`config.mk`:
```
export PLATFORM = ihp-sg13g2
export DESIGN_NAME = alu_cmd_sequencer
export DESIGN_NICKNAME = d
export VERILOG_FILES = /design/src/rtl/alu_cmd_sequencer.sv
export SDC_FILE = /design/constraint.sdc
export NUM_CORES = 1
export LEC_CHECK = 0
export ABC_AREA = 1
export BUFFER_PORTS_ARGS = -buffer_cell sg13g2_buf_1
export CELL_PAD_IN_SITES_DETAIL_PLACEMENT = 0
export CELL_PAD_IN_SITES_GLOBAL_PLACEMENT = 1
export CORE_MARGIN = 25
export CORE_UTILIZATION = 46
export CTS_BUF_LIST = sg13g2_buf_4
export DETAILED_ROUTE_END_ITERATION = 10
export PLACE_DENSITY = 0.85
export SETUP_SLACK_MARGIN = 0.5
export SKIP_CTS_REPAIR_TIMING = 1
export SYNTH_ARGS = -nofsm -noshare
export SYNTH_HDL_FRONTEND = slang
export SYNTH_SLANG_ARGS = --single-unit
```
`constraint.sdc`:
```
create_clock -name clk -period 1.07 [get_ports clk]
set_input_delay 0.0535 -clock clk [delete_from_list [all_inputs] [get_ports clk]]
set_output_delay 0.0535 -clock clk [all_outputs]
set_load 0.1 [all_outputs]
```
`src/rtl/alu_cmd_sequencer.sv`:
```
// Command/response front end for the registered 4-bit ALU wrapper.
// Commands drive the wrapper from registers, a valid-bit tracker follows each
// one through the wrapper latency, and results land in an in-order response
// FIFO. Credits (in-flight + buffered < DEPTH) guarantee a capture always has room.
module alu_cmd_sequencer #(
  parameter int unsigned ALU_LAT = 2,
  parameter int unsigned DEPTH   = 4,
  parameter int unsigned TAG_W   = 2
) (
  input  logic             clk,
  input  logic             rst_n,
  input  logic             cmd_valid,
  output logic             cmd_ready,
  input  logic [3:0]       cmd_a,
  input  logic [3:0]       cmd_b,
  input  logic [2:0]       cmd_op,
  output logic [3:0]       alu_a,
  output logic [3:0]       alu_b,
  output logic [2:0]       alu_op,
  input  logic [3:0]       alu_result,
  input  logic             alu_carry,
  output logic             rsp_valid,
  input  logic             rsp_ready,
  output logic [3:0]       rsp_result,
  output logic             rsp_carry,
  output logic [TAG_W-1:0] rsp_tag,
  output logic             busy
);

  localparam int unsigned CNT_W = $clog2(DEPTH + ALU_LAT + 2);
  localparam int unsigned PTR_W = (DEPTH > 1) ? $clog2(DEPTH) : 1;

  typedef struct packed {
    logic [3:0]       result;
    logic             carry;
    logic [TAG_W-1:0] tag;
  } rsp_ent_t;

  logic [ALU_LAT:0] pipe_vld;
  logic [TAG_W-1:0] pipe_tag [ALU_LAT+1];
  logic [TAG_W-1:0] tag_cnt;
  rsp_ent_t         mem [DEPTH];
  rsp_ent_t         head;
  logic [PTR_W-1:0] wr_ptr;
  logic [PTR_W-1:0] rd_ptr;
  logic [CNT_W-1:0] fifo_count;
  logic [CNT_W-1:0] inflight;
  logic             accept;
  logic             push;
  logic             pop;

  function automatic logic [PTR_W-1:0] ptr_inc(input logic [PTR_W-1:0] p);
    return (p == PTR_W'(DEPTH - 1)) ? '0 : p + PTR_W'(1);
  endfunction

  // Count of commands still travelling through the wrapper.
  always_comb begin
    inflight = '0;
    for (int unsigned i = 0; i <= ALU_LAT; i++) begin
      inflight = inflight + CNT_W'(pipe_vld[i]);
    end
  end

  assign cmd_ready = (inflight + fifo_count) < CNT_W'(DEPTH);
  assign accept    = cmd_valid && cmd_ready;
  assign push      = pipe_vld[ALU_LAT];
  assign rsp_valid = (fifo_count != '0);
  assign pop       = rsp_valid && rsp_ready;
  assign busy      = (pipe_vld != '0) || (fifo_count != '0);

  assign head       = mem[rd_ptr];
  assign rsp_result = head.result;
  assign rsp_carry  = head.carry;
  assign rsp_tag    = head.tag;

  // Operand registers feeding the wrapper; hold when nothing is accepted.
  always_ff @(posedge clk or negedge rst_n) begin
    if (!rst_n) begin
      alu_a  <= '0;
      alu_b  <= '0;
      alu_op <= '0;
    end else if (accept) begin
      alu_a  <= cmd_a;
      alu_b  <= cmd_b;
      alu_op <= cmd_op;
    end
  end

  // Sequence tag stamped on each accepted command.
  always_ff @(posedge clk or negedge rst_n) begin
    if (!rst_n) begin
      tag_cnt <= '0;
    end else if (accept) begin
      tag_cnt <= tag_cnt + TAG_W'(1);
    end
  end

  // Latency tracker: valid bits and tags shift one stage every edge.
  always_ff @(posedge clk or negedge rst_n) begin
    if (!rst_n) begin
      pipe_vld <= '0;
      for (int unsigned i = 0; i <= ALU_LAT; i++) begin
        pipe_tag[i] <= '0;
      end
    end else begin
      pipe_vld[0] <= accept;
      pipe_tag[0] <= tag_cnt;
      for (int unsigned i = 1; i <= ALU_LAT; i++) begin
        pipe_vld[i] <= pipe_vld[i-1];
        pipe_tag[i] <= pipe_tag[i-1];
      end
    end
  end

  // Response FIFO: capture at the tracker tail, pop on handshake.
  always_ff @(posedge clk or negedge rst_n) begin
    if (!rst_n) begin
      for (int unsigned i = 0; i < DEPTH; i++) begin
        mem[i] <= '0;
      end
      wr_ptr     <= '0;
      rd_ptr     <= '0;
      fifo_count <= '0;
    end else begin
      if (push) begin
        mem[wr_ptr] <= '{result: alu_result, carry: alu_carry, tag: pipe_tag[ALU_LAT]};
        wr_ptr      <= ptr_inc(wr_ptr);
      end
      if (pop) begin
        rd_ptr <= ptr_inc(rd_ptr);
      end
      fifo_count <= fifo_count + CNT_W'(push) - CNT_W'(pop);
    end
  end

endmodule

```
==> qor_table.md, run 1 <==
| Item | This run | Unit |
|---|---|---|
| Outcome | finished with violations | - |
| Violated checks | max-fanout violations, negative setup slack | - |
| Util after Layout | 0.7022 | - |
| Max-capacitance violation count | 0 | - |
| Post-layout power | 12.30 | mW |
| Post-layout worst setup margin | -11.44 | ps |
| Final hold viol count | 0 | - |
| Max-slew violation count | 0 | - |
| Worst Path Required | 1020 | ps |
| Worst Max-Slew Pin Slew | 237.2 | ps |
| Time the final worst path needs with I/O delays and setup | 1081 | ps |
| Clock tree from TritonCTS | done | - |
| Syn Std Cell Area | 4605 | µm² |
| Global placement routability congestion | 0.5098 | - |
| Clock-pin slew reported for the worst setup and hold paths after clock tree synthesis | 40 | ps |
| Final routed wire length divided by cell count | 23.80 | µm |
| Synthesized Nets | 281 | - |
| Number of antenna diodes | 0 | - |
| Largest family of logic cells by synthesized area | simple AND/OR/NAND/NOR gates | - |
| Main area contributors after synthesis | sg13g2_dfrbpq_1 (61%), sg13g2_nand2_1 (9.5%), sg13g2_nand2_2 (6.1%) | - |
| Data arrival time of the worst path | 1030 | ps |
| Largest voltage drop on the vdd net | 21.10 | mV |
| Share of synthesized area spent on multiplexers | 0 | - |
| Vias | 2128 | - |
| Maximum achievable frequency | 0.9247 | GHz |
| Type of the worst setup path | reg2out | - |
| Critical path launch point type | flop | - |
| Power density of the placed cells | 1793 | nW/µm² |
| Number of warning messages in the yosys log | 1 | - |
| First DRT Iteration DRCs | 118 | - |
| Vias/cell | 5.374 | - |
| Post-synth top area cell | sg13g2_dfrbpq_1 | - |
| Largest net degree at the start of global routing | 17 | - |
| First-pass GRT wire length | 12720 | µm |
| Static power due to leakage | 254.5 | nW |
| I/O pin total | 41 | - |
| Critical path capture point type | output pin | - |
| Primary flip-flop cell chosen by synthesis mapping | sg13g2_dfrbpq_1 | - |
| Count of cells along the worst hold path | 3 | - |
| Depth of the worst register-to-register path | 11 | - |
| Setup-violating endpoint count in the final report | 2 | - |
| Cell with the most instances after synthesis | sg13g2_nand2_1 | - |
| Maximum fanout encountered on the critical timing path | 6 | - |
| Area fraction in compound gates after synthesis | 0.1032 | - |
| Number of max-fanout violations in the final report | 1 | - |
| Placement row count | 26 | - |
| CTS sink cnt | 57 | - |
| Worst-case headroom to the max-slew limit | 0.9054 | - |
| Effective utilization at floorplan | 0.4716 | - |
| Post-synth top area share | 0.6064 | - |
| TAP cells | 0 | - |
| Core region area | 9765 | µm² |
| Basic-gate share of the synthesized area counting and, or, nand and nor cells | 0.2159 | - |
| Number of buffers added by the clock tree synthesis step | 17 | - |
| Wire length on Metal4 | 107 | µm |
| Total Die Area | 22520 | µm² |
| Register area share after synthesis | 0.6064 | - |
| Routed wire length on Metal3 | 3633 | µm |
| PortBufs | 40 | - |
| Length of routed wiring on Metal2 | 5684 | µm |
| Number of buffers on the longest clock path | 2 | - |
| Unrepaired setup endpoints after global routing | true | - |
| Fin Clk Skew | 7.619 | ps |
| Via count of the first global-routing pass | 2113 | - |
| Area grow syn2layout | 48.90 | % |
| Worst min-delay path class | in2reg | - |
| Die width | 150.1 | µm |
| Root Buffer Master | sg13g2_buf_4 | - |
| Number of antenna violations at the first check in global routing | 0 | - |
| Share of post-route cells with drive strength above 1 | 0.3864 | - |
| Gr usage total | 0.05160 | - |
| Global-route congestion overflow total | 0 | - |
| Number of storage elements in the synthesis netlist | 57 | - |
| Post-DP HPWL | 5943 | µm |
| Final Cycle Share | 1.011 | - |
| Average cell area after synthesis | 17.64 | µm² |
| H-Tree Depth | 4 | - |
| Distinct cell type count after synthesis | 19 | - |
| Clock latency of the later-clocked register in the worst-skew pair | 280 | ps |
| Routed wire length | 9425 | µm |
| Vertical die dimension | 150.1 | µm |
| Top cells by instance count after synthesis | sg13g2_nand2_1 (60), sg13g2_dfrbpq_1 (57), sg13g2_o21ai_1 (28) | - |
| Total DRC errors in the routed layout | 0 | - |
| NumNets Final | 403 | - |
| Count of TritonRoute iterations in the first routing pass | 4 | - |
| Aggregate negative setup slack | -14.81 | ps |
| Final ANT Viol Nets | 0 | - |
| Post-synthesis xor/xnor area fraction | 0.02522 | - |
| Cells after synthesis | 261 | - |
-- path summary, 6_finish.rpt --
kind / start / endpoint / slack, ps
max: rd_ptr[0] / rsp_result[2] / -10
min in group asynchronous: rst_n / mem[26] / 100
min reg2reg: pipe_tag[4] / pipe_tag[2] / 200
max reg2reg: fifo_count[0] / alu_op[2] / 20
max in group asynchronous: rst_n / mem[9] / 670
min: alu_carry / mem[23] / 20
-- report_power, final --
part	switching (mW)	total, mW	internal, mW
sequential	0.560	4.94	4.38
combinational	3.39	6.18	2.79
clock	0.559	1.18	0.618
-- flip-flops by register name (all words and copies together) (netlist names), 3 cells and up --
name and cells:
alu_b 4, alu_a 4, fifo_count 3, pipe_tag 6
mem 28, alu_op 3, pipe_vld 3
-- placed cells by master, fill, tap and decap left out, types with 7 or more instances in the layout --
cell type / n
sg13g2_a21oi_2: 12
sg13g2_a22oi_1: 7
sg13g2_buf_1: 54
sg13g2_buf_16: 12
sg13g2_buf_2: 10
sg13g2_buf_4: 19
sg13g2_buf_8: 24
sg13g2_dfrbpq_1: 39
sg13g2_dfrbpq_2: 18
sg13g2_dlygate4sd3_1: 14
sg13g2_inv_1: 26
sg13g2_nand2_1: 43
sg13g2_nand2_2: 43
sg13g2_nand3_1: 18
sg13g2_o21ai_1: 28
-- per-layer routing --
metal   part of all wire  global-route usage  vias to the layer above
Metal1                 -                   -                     1155
Metal5                 0                   0                        -
Metal2              0.60              0.1311                      944
Metal3              0.39             0.08093                       29
Metal4             0.011                   0                        0
-- critical path: stages, from the launching register on --
cell,delay (ps)
sg13g2_dfrbpq_2,270
sg13g2_buf_2,140
sg13g2_a21oi_1,70
sg13g2_a22oi_1,130
sg13g2_buf_8,150
-- metrics by stage --
| stage | instances | hold WS, ps | area (µm²) | setup slack (ps) |
|---|---|---|---|---|
| after detailed placement | 317 | 190.0 | 5255 | 42.41 |
| final | 396 | 23.61 | 6857 | -11.44 |
| after global placement | 317 | 184.2 | 5255 | 99.97 |
| after global routing | 396 | 10.23 | 6857 | -93.95 |
| after CTS | 349 | -62.22 | 5583 | -172.0 |
| after floorplan | 261 | 150.5 | 4868 | -5.239 |
-- kinds of logic after synthesis --
group,count (synthesis)
xor gates and xnor gates,8
AOI/OAI and AO/OA,51
DFF,57
and+or+nand+nor,115
buffers and inverters,30
-- layout make-up --
class	instances	area, µm²
Clock buffer	17	246.8
Clock inverter	15	81.65
Fill cell	420	2908
Inverter	17	121.6
Multi-Input combinational cell	174	1731
Sequential cell	57	2825
Timing Repair Buffer	116	1851
Power figures use the tool's default switching activity.
==> run 2: changes to the inputs <==
- CORE_MARGIN: 25 -> 30
==> qor_table.md, run 2 (synthesis results as in run 1) <==
| Item | This run | Unit | Delta |
|---|---|---|---|
| CTS sink cnt | 57 | - | unchanged |
| Top library cells by usage in the layout, fill and taps aside | sg13g2_buf_1 (50), sg13g2_nand2_1 (47), sg13g2_nand2_2 (39), sg13g2_dfrbpq_1 (39), sg13g2_o21ai_1 (28) | - | was sg13g2_buf_1 (54), sg13g2_nand2_2 (43), sg13g2_nand2_1 (43), sg13g2_dfrbpq_1 (39), sg13g2_o21ai_1 (28) |
| Maximum fanout encountered on the critical timing path | 5 | - | was 6 |
| Setup-violating endpoint count in the final report | 0 | - | was 2 |
| Clock latency of the later-clocked register in the worst-skew pair | 280 | ps | about the same |
| Max-capacitance violation count | 0 | - | unchanged |
| Cell family contributing the most delay on the critical path | simple AND/OR/NAND/NOR gates | - | was buffers and inverters |
| Largest register by flop count | mem | - | unchanged |
| Portion of total power attributed to combinational logic | 0.494 | - | was 0.503 |
| Final hold viol count | 0 | - | unchanged |
| Root Buffer Master | sg13g2_buf_4 | - | unchanged |
| Maximum achievable frequency | 0.9391 | GHz | was 0.9247 GHz |
| Util after Layout | 0.6851 | - | was 0.7022 |
| Time the final worst path needs with I/O delays and setup | 1065 | ps | was 1081 ps |
| Slowest stage delay, CP | 190 | ps | was 270 ps |
| Total DRC errors in the routed layout | 0 | - | unchanged |
| Die width | 160.1 | µm | was 150.1 µm |
| Slowest stage cell, crit path | sg13g2_dfrbpq_2 | - | unchanged |
| Leading registers by flop count | mem x28, pipe_tag x6 | - | unchanged |
| Total Die Area | 25620 | µm² | was 22520 µm² |
| NumNets Final | 394 | - | was 403 |
| Core region area | 9765 | µm² | unchanged |
| Clock-pin slew reported for the worst setup and hold paths after clock tree synthesis | 40 | ps | about the same |
| Switching power share of the total | 0.3651 | - | was 0.3664 |
| Vias | 2148 | - | was 2128 |
| TAP cells | 0 | - | unchanged |
| Effective utilization at floorplan | 0.4716 | - | unchanged |
| Aggregate negative setup slack | 0 | ps | was -14.81 ps |
| Global-route congestion overflow total | 0 | - | unchanged |
| I/O pin total | 41 | - | unchanged |
| Area grow syn2layout | 45.27 | % | was 48.90% |
| Static power due to leakage | 258.0 | nW | was 254.5 nW |
| Crit path cell chain | nor2_2 -> nand2_2 -> nand2_2 -> nand2_2 -> nand2_2 -> nand2_2 -> buf_8 -> buf_16 | - | was buf_2 -> a21oi_1 -> a22oi_1 -> buf_8 |
| First DRT Iteration DRCs | 118 | - | unchanged |
| Critical path capture point type | output pin | - | unchanged |
| Max reg flops | 28 | - | unchanged |
| Most common library cell in the layout ignoring fill and taps | sg13g2_buf_1 | - | unchanged |
| PortBufs | 40 | - | unchanged |
| Clk network pwr share | 0.097 | - | was 0.096 |
| H-Tree Depth | 4 | - | unchanged |
| Post-DP HPWL | 6111 | µm | was 5943 µm |
| Power density of the placed cells | 1796 | nW/µm² | was 1793 nW/µm² |
| Cell with the most instances on the worst path | sg13g2_nand2_2 | - |  |
| Count of TritonRoute iterations in the first routing pass | 4 | - | unchanged |
| Final Cycle Share | 0.9952 | - | was 1.011 |
| Routed wire length | 8957 | µm | was 9425 µm |
| Via count of the first global-routing pass | 2083 | - | was 2113 |
| Number of max-fanout violations in the final report | 1 | - | unchanged |
| Outcome | finished with violations | - | unchanged |
| Placement row count | 26 | - | unchanged |
| Gr usage total | 0.04397 | - | was 0.05160 |
| Final ANT Viol Nets | 0 | - | unchanged |
| Switch Pwr | 4.387 | mW | was 4.506 mW |
| Worst Max-Slew Pin Slew | 211.9 | ps | was 237.2 ps |
| Worst min-delay path class | in2reg | - | unchanged |
| Final routed wire length divided by cell count | 23.14 | µm | was 23.80 µm |
| Number of buffer and inverter stages on the critical path | 2 | - | unchanged |
| Global placement routability congestion | 0.5270 | - | was 0.5098 |
| Unrepaired setup endpoints after global routing | true | - | unchanged |
| Largest net degree at the start of global routing | 17 | - | unchanged |
| Share of power burned in registers | 0.409 | - | was 0.402 |
| Number of antenna violations at the first check in global routing | 0 | - | unchanged |
| Clock tree from TritonCTS | done | - | unchanged |
| Worst Path Required | 1020 | ps | about the same |
| Max-slew violation count | 0 | - | unchanged |
| Vertical die dimension | 160.1 | µm | was 150.1 µm |
| Number of buffers on the longest clock path | 2 | - | unchanged |
| Largest voltage drop on the vdd net | 20.17 | mV | was 21.10 mV |
| Number of buffers added by the clock tree synthesis step | 17 | - | unchanged |
| Type of the worst setup path | reg2out | - | unchanged |
| Share of post-route cells with drive strength above 1 | 0.3695 | - | was 0.3864 |
| Worst-case headroom to the max-slew limit | 0.9155 | - | was 0.9054 |
| Violated checks | max-fanout violations | - | was max-fanout violations, negative setup slack |
| Vias/cell | 5.550 | - | was 5.374 |
| First-pass GRT wire length | 12630 | µm | was 12720 µm |
| Total internal power | 7.629 | mW | was 7.790 mW |
| Fin Clk Skew | 7.154 | ps | was 7.619 ps |
| Critical path launch point type | flop | - | unchanged |
| Data arrival time of the worst path | 1010 | ps | was 1030 ps |
| Number of antenna diodes | 0 | - | unchanged |
-- run 2: changes by cell type in the layout (fill, tap and decap cells not counted), sizes merged --
| cell | delta |
|---|---|
| buf | -7 |
| dlygate4sd3 | -2 |
-- run 2: final timing paths --
kind | from | to | slack (ps) | depth (start not counted)
min | alu_result[0] | mem[3] | 10 | 3
max | pipe_vld[1] | cmd_ready | 5 | 8
max in group asynchronous | rst_n | pipe_tag[1] | 620 | 3
min in group asynchronous | rst_n | alu_op[0] | 100 | 1
max reg2reg | pipe_vld[1] | alu_a[3] | 40 | 11
min reg2reg | pipe_tag[5] | pipe_tag[3] | 190 | 0
-- run 2: power by group through the flow --
stage,registers [mW],clock network [mW],logic (mW)
finish,4.91,1.17,5.94
floorplan,5.32,0,2.87
detailed placement,4.79,0,4.49
CTS,4.77,1.19,4.50
global route,4.98,1.30,6.26
global placement,4.78,0,4.43
-- run 2: final cells by class --
class / count / area [µm²]
sequential: 57 / 2825
timing repair buffer: 107 / 1711
fill: 435 / 3075
inverter: 17 / 119.8
multi-input combinational: 174 / 1706
clock inverter: 15 / 81.65
clock buffer: 17 / 246.8
-- run 2: metrics by stage --
step	power [mW]	std cells	hold WS [ps]	worst slack [ps]	instance area, µm²
floorplan	8.188	261	150.5	-5.239	4868
global placement	9.209	316	184.1	72.88	5267
detailed placement	9.281	316	184.2	61.79	5267
CTS	10.46	348	-69.06	-135.7	5596
global route	12.54	387	15.42	-76.15	6690
finish	12.02	387	9.863	5.113	6690
-- run 2: tightest hold or removal path, stage by stage --
cell,delay (ps)
sg13g2_buf_1,50
sg13g2_inv_1,80
sg13g2_o21ai_1,70
-- run 2: routing by layer --
layer / routed length (µm) / part of all wire / global-route usage / up-vias
Metal4: 154 / 0.017 / 0.0001736 / 2
Metal5: 12 / 0.0013 / 0 / -
Metal1: - / - / - / 1135
Metal3: 3788 / 0.42 / 0.07147 / 32
Metal2: 5002 / 0.56 / 0.1082 / 979
==> run 3: changes to the inputs <==
- ABC_AREA: 1 -> default
- CORE_UTILIZATION: 46 -> 49
- PLACE_DENSITY: 0.85 -> 0.86
==> qor_table.md, run 3 <==
| Item | This run | Unit | Delta |
|---|---|---|---|
| Time the final worst path needs with I/O delays and setup | 1266 | ps | was 1065 ps |
| Crit path cell chain | buf_1 -> and2_1 -> a22oi_1 -> and3_1 -> o21ai_1 -> buf_8 -> buf_16 -> mux2_1 | - | was nor2_2 -> nand2_2 -> nand2_2 -> nand2_2 -> nand2_2 -> nand2_2 -> buf_8 -> buf_16 |
| Placement row count | 24 | - | was 26 |
| Share of power burned in registers | 0.421 | - | was 0.409 |
| Max-capacitance violation count | 0 | - | unchanged |
| Number of buffers added by the clock tree synthesis step | 17 | - | unchanged |
| Worst-case headroom to the max-slew limit | 0.8876 | - | was 0.9155 |
| NumNets Final | 294 | - | was 394 |
| Count of TritonRoute iterations in the first routing pass | 4 | - | unchanged |
| Register area share after synthesis | 0.6365 | - | was 0.6064 |
| Effective utilization at floorplan | 0.5140 | - | was 0.4716 |
| Cells after synthesis | 165 | - | was 261 |
| PortBufs | 40 | - | unchanged |
| Synthesized Nets | 185 | - | was 281 |
| Violated checks | max-fanout violations, negative setup slack | - | was max-fanout violations |
| Total DRC errors in the routed layout | 0 | - | unchanged |
| First-pass GRT wire length | 12090 | µm | was 12630 µm |
| Util after Layout | 0.7270 | - | was 0.6851 |
| Max reg flops | 28 | - | unchanged |
| Core region area | 8535 | µm² | was 9765 µm² |
| Maximum achievable frequency | 0.7900 | GHz | was 0.9391 GHz |
| Final hold viol count | 0 | - | unchanged |
| Routed wire length on Metal3 | 3291 | µm | was 3788 µm |
| Final design area excluding fillers | 6205 | µm² | was 6690 µm² |
| Cell family contributing the most delay on the critical path | buffers and inverters | - | was simple AND/OR/NAND/NOR gates |
| End of the worst register-to-register path | alu_b[0] | - | was alu_a[3] |
| I/O pin total | 41 | - | unchanged |
| Total Die Area | 23910 | µm² | was 25620 µm² |
| CTS sink cnt | 57 | - | unchanged |
| Number of antenna diodes | 0 | - | unchanged |
| Unrepaired setup endpoints after global routing | true | - | unchanged |
| Critical path capture point type | flop | - | was output pin |
| Clk network pwr share | 0.100 | - | was 0.097 |
| Distinct cell type count after synthesis | 26 | - | was 19 |
| Hold Path Origin | alu_carry | - | was alu_result[0] |
| WP depth | 8 | - | unchanged |
| Cell with the most instances after synthesis | sg13g2_dfrbpq_1 | - | was sg13g2_nand2_1 |
| Largest voltage drop on the vdd net | 54.40 | mV | was 20.17 mV |
| Routed wire length | 9391 | µm | was 8957 µm |
| Leading registers by flop count | mem x28, pipe_tag x6 | - | unchanged |
| Final ANT Viol Nets | 0 | - | unchanged |
| Post-layout power | 11.70 | mW | was 12.02 mW |
| Multi-input logic area | 1522 | µm² | was 1706 µm² |
| Number of max-fanout violations in the final report | 1 | - | unchanged |
| Clock latency of the later-clocked register in the worst-skew pair | 280 | ps | about the same |
| Top library cells by usage in the layout, fill and taps aside | sg13g2_dfrbpq_1 (45), sg13g2_mux2_1 (40), sg13g2_buf_1 (40), sg13g2_inv_1 (21), sg13g2_buf_4 (19) | - | was sg13g2_buf_1 (50), sg13g2_nand2_1 (47), sg13g2_nand2_2 (39), sg13g2_dfrbpq_1 (39), sg13g2_o21ai_1 (28) |
| Aggregate negative setup slack | -2080 | ps | was 0 ps |
| Power density of the placed cells | 1885 | nW/µm² | was 1796 nW/µm² |
| Length of routed wiring on Metal2 | 5975 | µm | was 5002 µm |
| Fin Clk Skew | 8.188 | ps | was 7.154 ps |
| Count of cells along the worst hold path | 2 | - | was 3 |
| Post-DP HPWL | 6033 | µm | was 6111 µm |
| Syn Std Cell Area | 4387 | µm² | was 4605 µm² |
| Number of buffer and inverter stages on the critical path | 3 | - | was 2 |
| Static power due to leakage | 212.0 | nW | was 258.0 nW |
| Final non-filler cell total | 287 | - | was 387 |
| Slowest stage delay, CP | 200 | ps | was 190 ps |
| Type of the worst setup path | reg2reg | - | was reg2out |
| Portion of total power attributed to combinational logic | 0.479 | - | was 0.494 |
| TAP cells | 0 | - | unchanged |
| Outcome | finished with violations | - | unchanged |
| Instance area at placement | 5113 | µm² | was 5267 µm² |
| Average cell area after synthesis | 26.59 | µm² | was 17.64 µm² |
| Clock-pin slew reported for the worst setup and hold paths after clock tree synthesis | 40 | ps | about the same |
| Maximum fanout encountered on the critical timing path | 8 | - | was 5 |
| Switch Pwr | 4.012 | mW | was 4.387 mW |
| Number of buffers on the longest clock path | 2 | - | unchanged |
| Vias/cell | 6.125 | - | was 5.550 |
| Max-slew violation count | 0 | - | unchanged |
| Wire length on Metal4 | 123 | µm | was 154 µm |
| Number of antenna violations at the first check in global routing | 0 | - | unchanged |
| Post-synth top area cell | sg13g2_dfrbpq_1 | - | unchanged |
| Depth of the worst register-to-register path | 8 | - | was 11 |
| First DRT Iteration DRCs | 61 | - | was 118 |
| Worst min-delay path class | in2reg | - | unchanged |
| Final routed wire length divided by cell count | 32.72 | µm | was 23.14 µm |
| Main area contributors after synthesis | sg13g2_dfrbpq_1 (64%), sg13g2_mux2_1 (17%), sg13g2_mux4_1 (6.1%) | - | was sg13g2_dfrbpq_1 (61%), sg13g2_nand2_1 (9.5%), sg13g2_nand2_2 (6.1%) |
| Inst Count DP | 229 | - | was 316 |
| Largest register by flop count | mem | - | unchanged |
| Global-route congestion overflow total | 0 | - | unchanged |
| Die width | 154.6 | µm | was 160.1 µm |
| Vias | 1758 | - | was 2148 |
| Top cells by instance count after synthesis | sg13g2_dfrbpq_1 (57), sg13g2_mux2_1 (40), sg13g2_inv_1 (7), sg13g2_mux4_1 (7) | - | was sg13g2_nand2_1 (60), sg13g2_dfrbpq_1 (57), sg13g2_o21ai_1 (28) |
| Post-layout worst setup margin | -195.8 | ps | was 5.113 ps |
| Worst hold path endpoint | mem[2] | - | was mem[3] |
| Vertical die dimension | 154.6 | µm | was 160.1 µm |
| Critical path launch point type | flop | - | unchanged |
| Setup-violating endpoint count in the final report | 16 | - | was 0 |
| Storage cell area | 2814 | µm² | was 2825 µm² |
| Switching power share of the total | 0.3429 | - | was 0.3651 |
| Area grow syn2layout | 41.44 | % | was 45.27% |
| Setup slack, reg-to-reg | -200 | ps | was 40 ps |
| Via count of the first global-routing pass | 1784 | - | was 2083 |
| Largest net degree at the start of global routing | 17 | - | unchanged |
| Root Buffer Master | sg13g2_buf_4 | - | unchanged |
| Final-layout fill cell count | 323 | - | was 435 |
| Final Cycle Share | 1.183 | - | was 0.9952 |
| Worst reg2reg startpoint | pipe_vld[2] | - | was pipe_vld[1] |
| Worst Path Required | 1220 | ps | was 1020 ps |
| Primary flip-flop cell chosen by synthesis mapping | sg13g2_dfrbpq_1 | - | unchanged |
| Most common library cell in the layout ignoring fill and taps | sg13g2_dfrbpq_1 | - | was sg13g2_buf_1 |
| Data arrival time of the worst path | 1420 | ps | was 1010 ps |
| Worst slack at placement | -165.1 | ps | was 61.79 ps |
| Slowest stage cell, crit path | sg13g2_dfrbpq_2 | - | unchanged |
| Worst Max-Slew Pin Slew | 281.9 | ps | was 211.9 ps |
| Clock tree from TritonCTS | done | - | unchanged |
| Total internal power | 7.687 | mW | was 7.629 mW |
| Number of warning messages in the yosys log | 1 | - | unchanged |
| Gr usage total | 0.04692 | - | was 0.04397 |
| Post-synth top area share | 0.6365 | - | was 0.6064 |
| Global placement routability congestion | 0.5021 | - | was 0.5270 |
| H-Tree Depth | 4 | - | unchanged |
| Worst hold slack | 23.79 | ps | was 9.863 ps |
| Number of storage elements in the synthesis netlist | 57 | - | unchanged |
| Share of post-route cells with drive strength above 1 | 0.2892 | - | was 0.3695 |
run 3: cell count changes after synthesis, sizes merged, moves of 6 or more:
cell	previous run	this run
nand2	86	4
inv	17	7
nand3	18	3
a21oi	16	4
buf	13	7
mux2	0	40
mux4	0	7
o21ai	28	6
run 3: logic make-up (layout without fill, tap and decap cells):
kind of cell,after synthesis,count (layout),synth area share
muxes,47,47,0.2262
xor gates and xnor gates,6,6,0.01985
and+or+nand+nor,27,27,0.06121
DFF,57,57,0.6365
buffers and inverters,14,136,0.02399
AOI/OAI and AO/OA,14,14,0.03223
run 3: final cells by class:
class	instances	area share
timing repair buffer	97	0.2418
clock inverter	15	0.01316
sequential	57	0.4535
multi-input combinational	94	0.2453
inverter	7	0.006433
clock buffer	17	0.03977
run 3: per-layer routing:
layer   vias up  share of wire  global-route usage
Metal1      883              -                   -
Metal5        -              0                   0
Metal3       27           0.35             0.06709
Metal4        0          0.013           0.0009497
Metal2      848           0.64              0.1267
run 3: worst max path at each step:
| stage | from | end |
|---|---|---|
| after detailed placement | pipe_vld[2] | alu_a[2] |
| after global placement | pipe_vld[2] | alu_op[1] |
| after floorplan | pipe_vld[2] | alu_a[0] |
| after global routing | pipe_vld[0] | alu_op[1] |
| final | pipe_vld[2] | alu_b[0] |
| after CTS | pipe_vld[2] | alu_a[2] |
run 3: power groups by stage:
stage	logic [mW]	registers, mW	clock network [mW]
global placement	4.61	4.74	0
finish	5.60	4.93	1.17
global route	5.82	5.00	1.28
CTS	4.72	4.78	1.18
floorplan	2.69	5.35	0
detailed placement	4.69	4.81	0
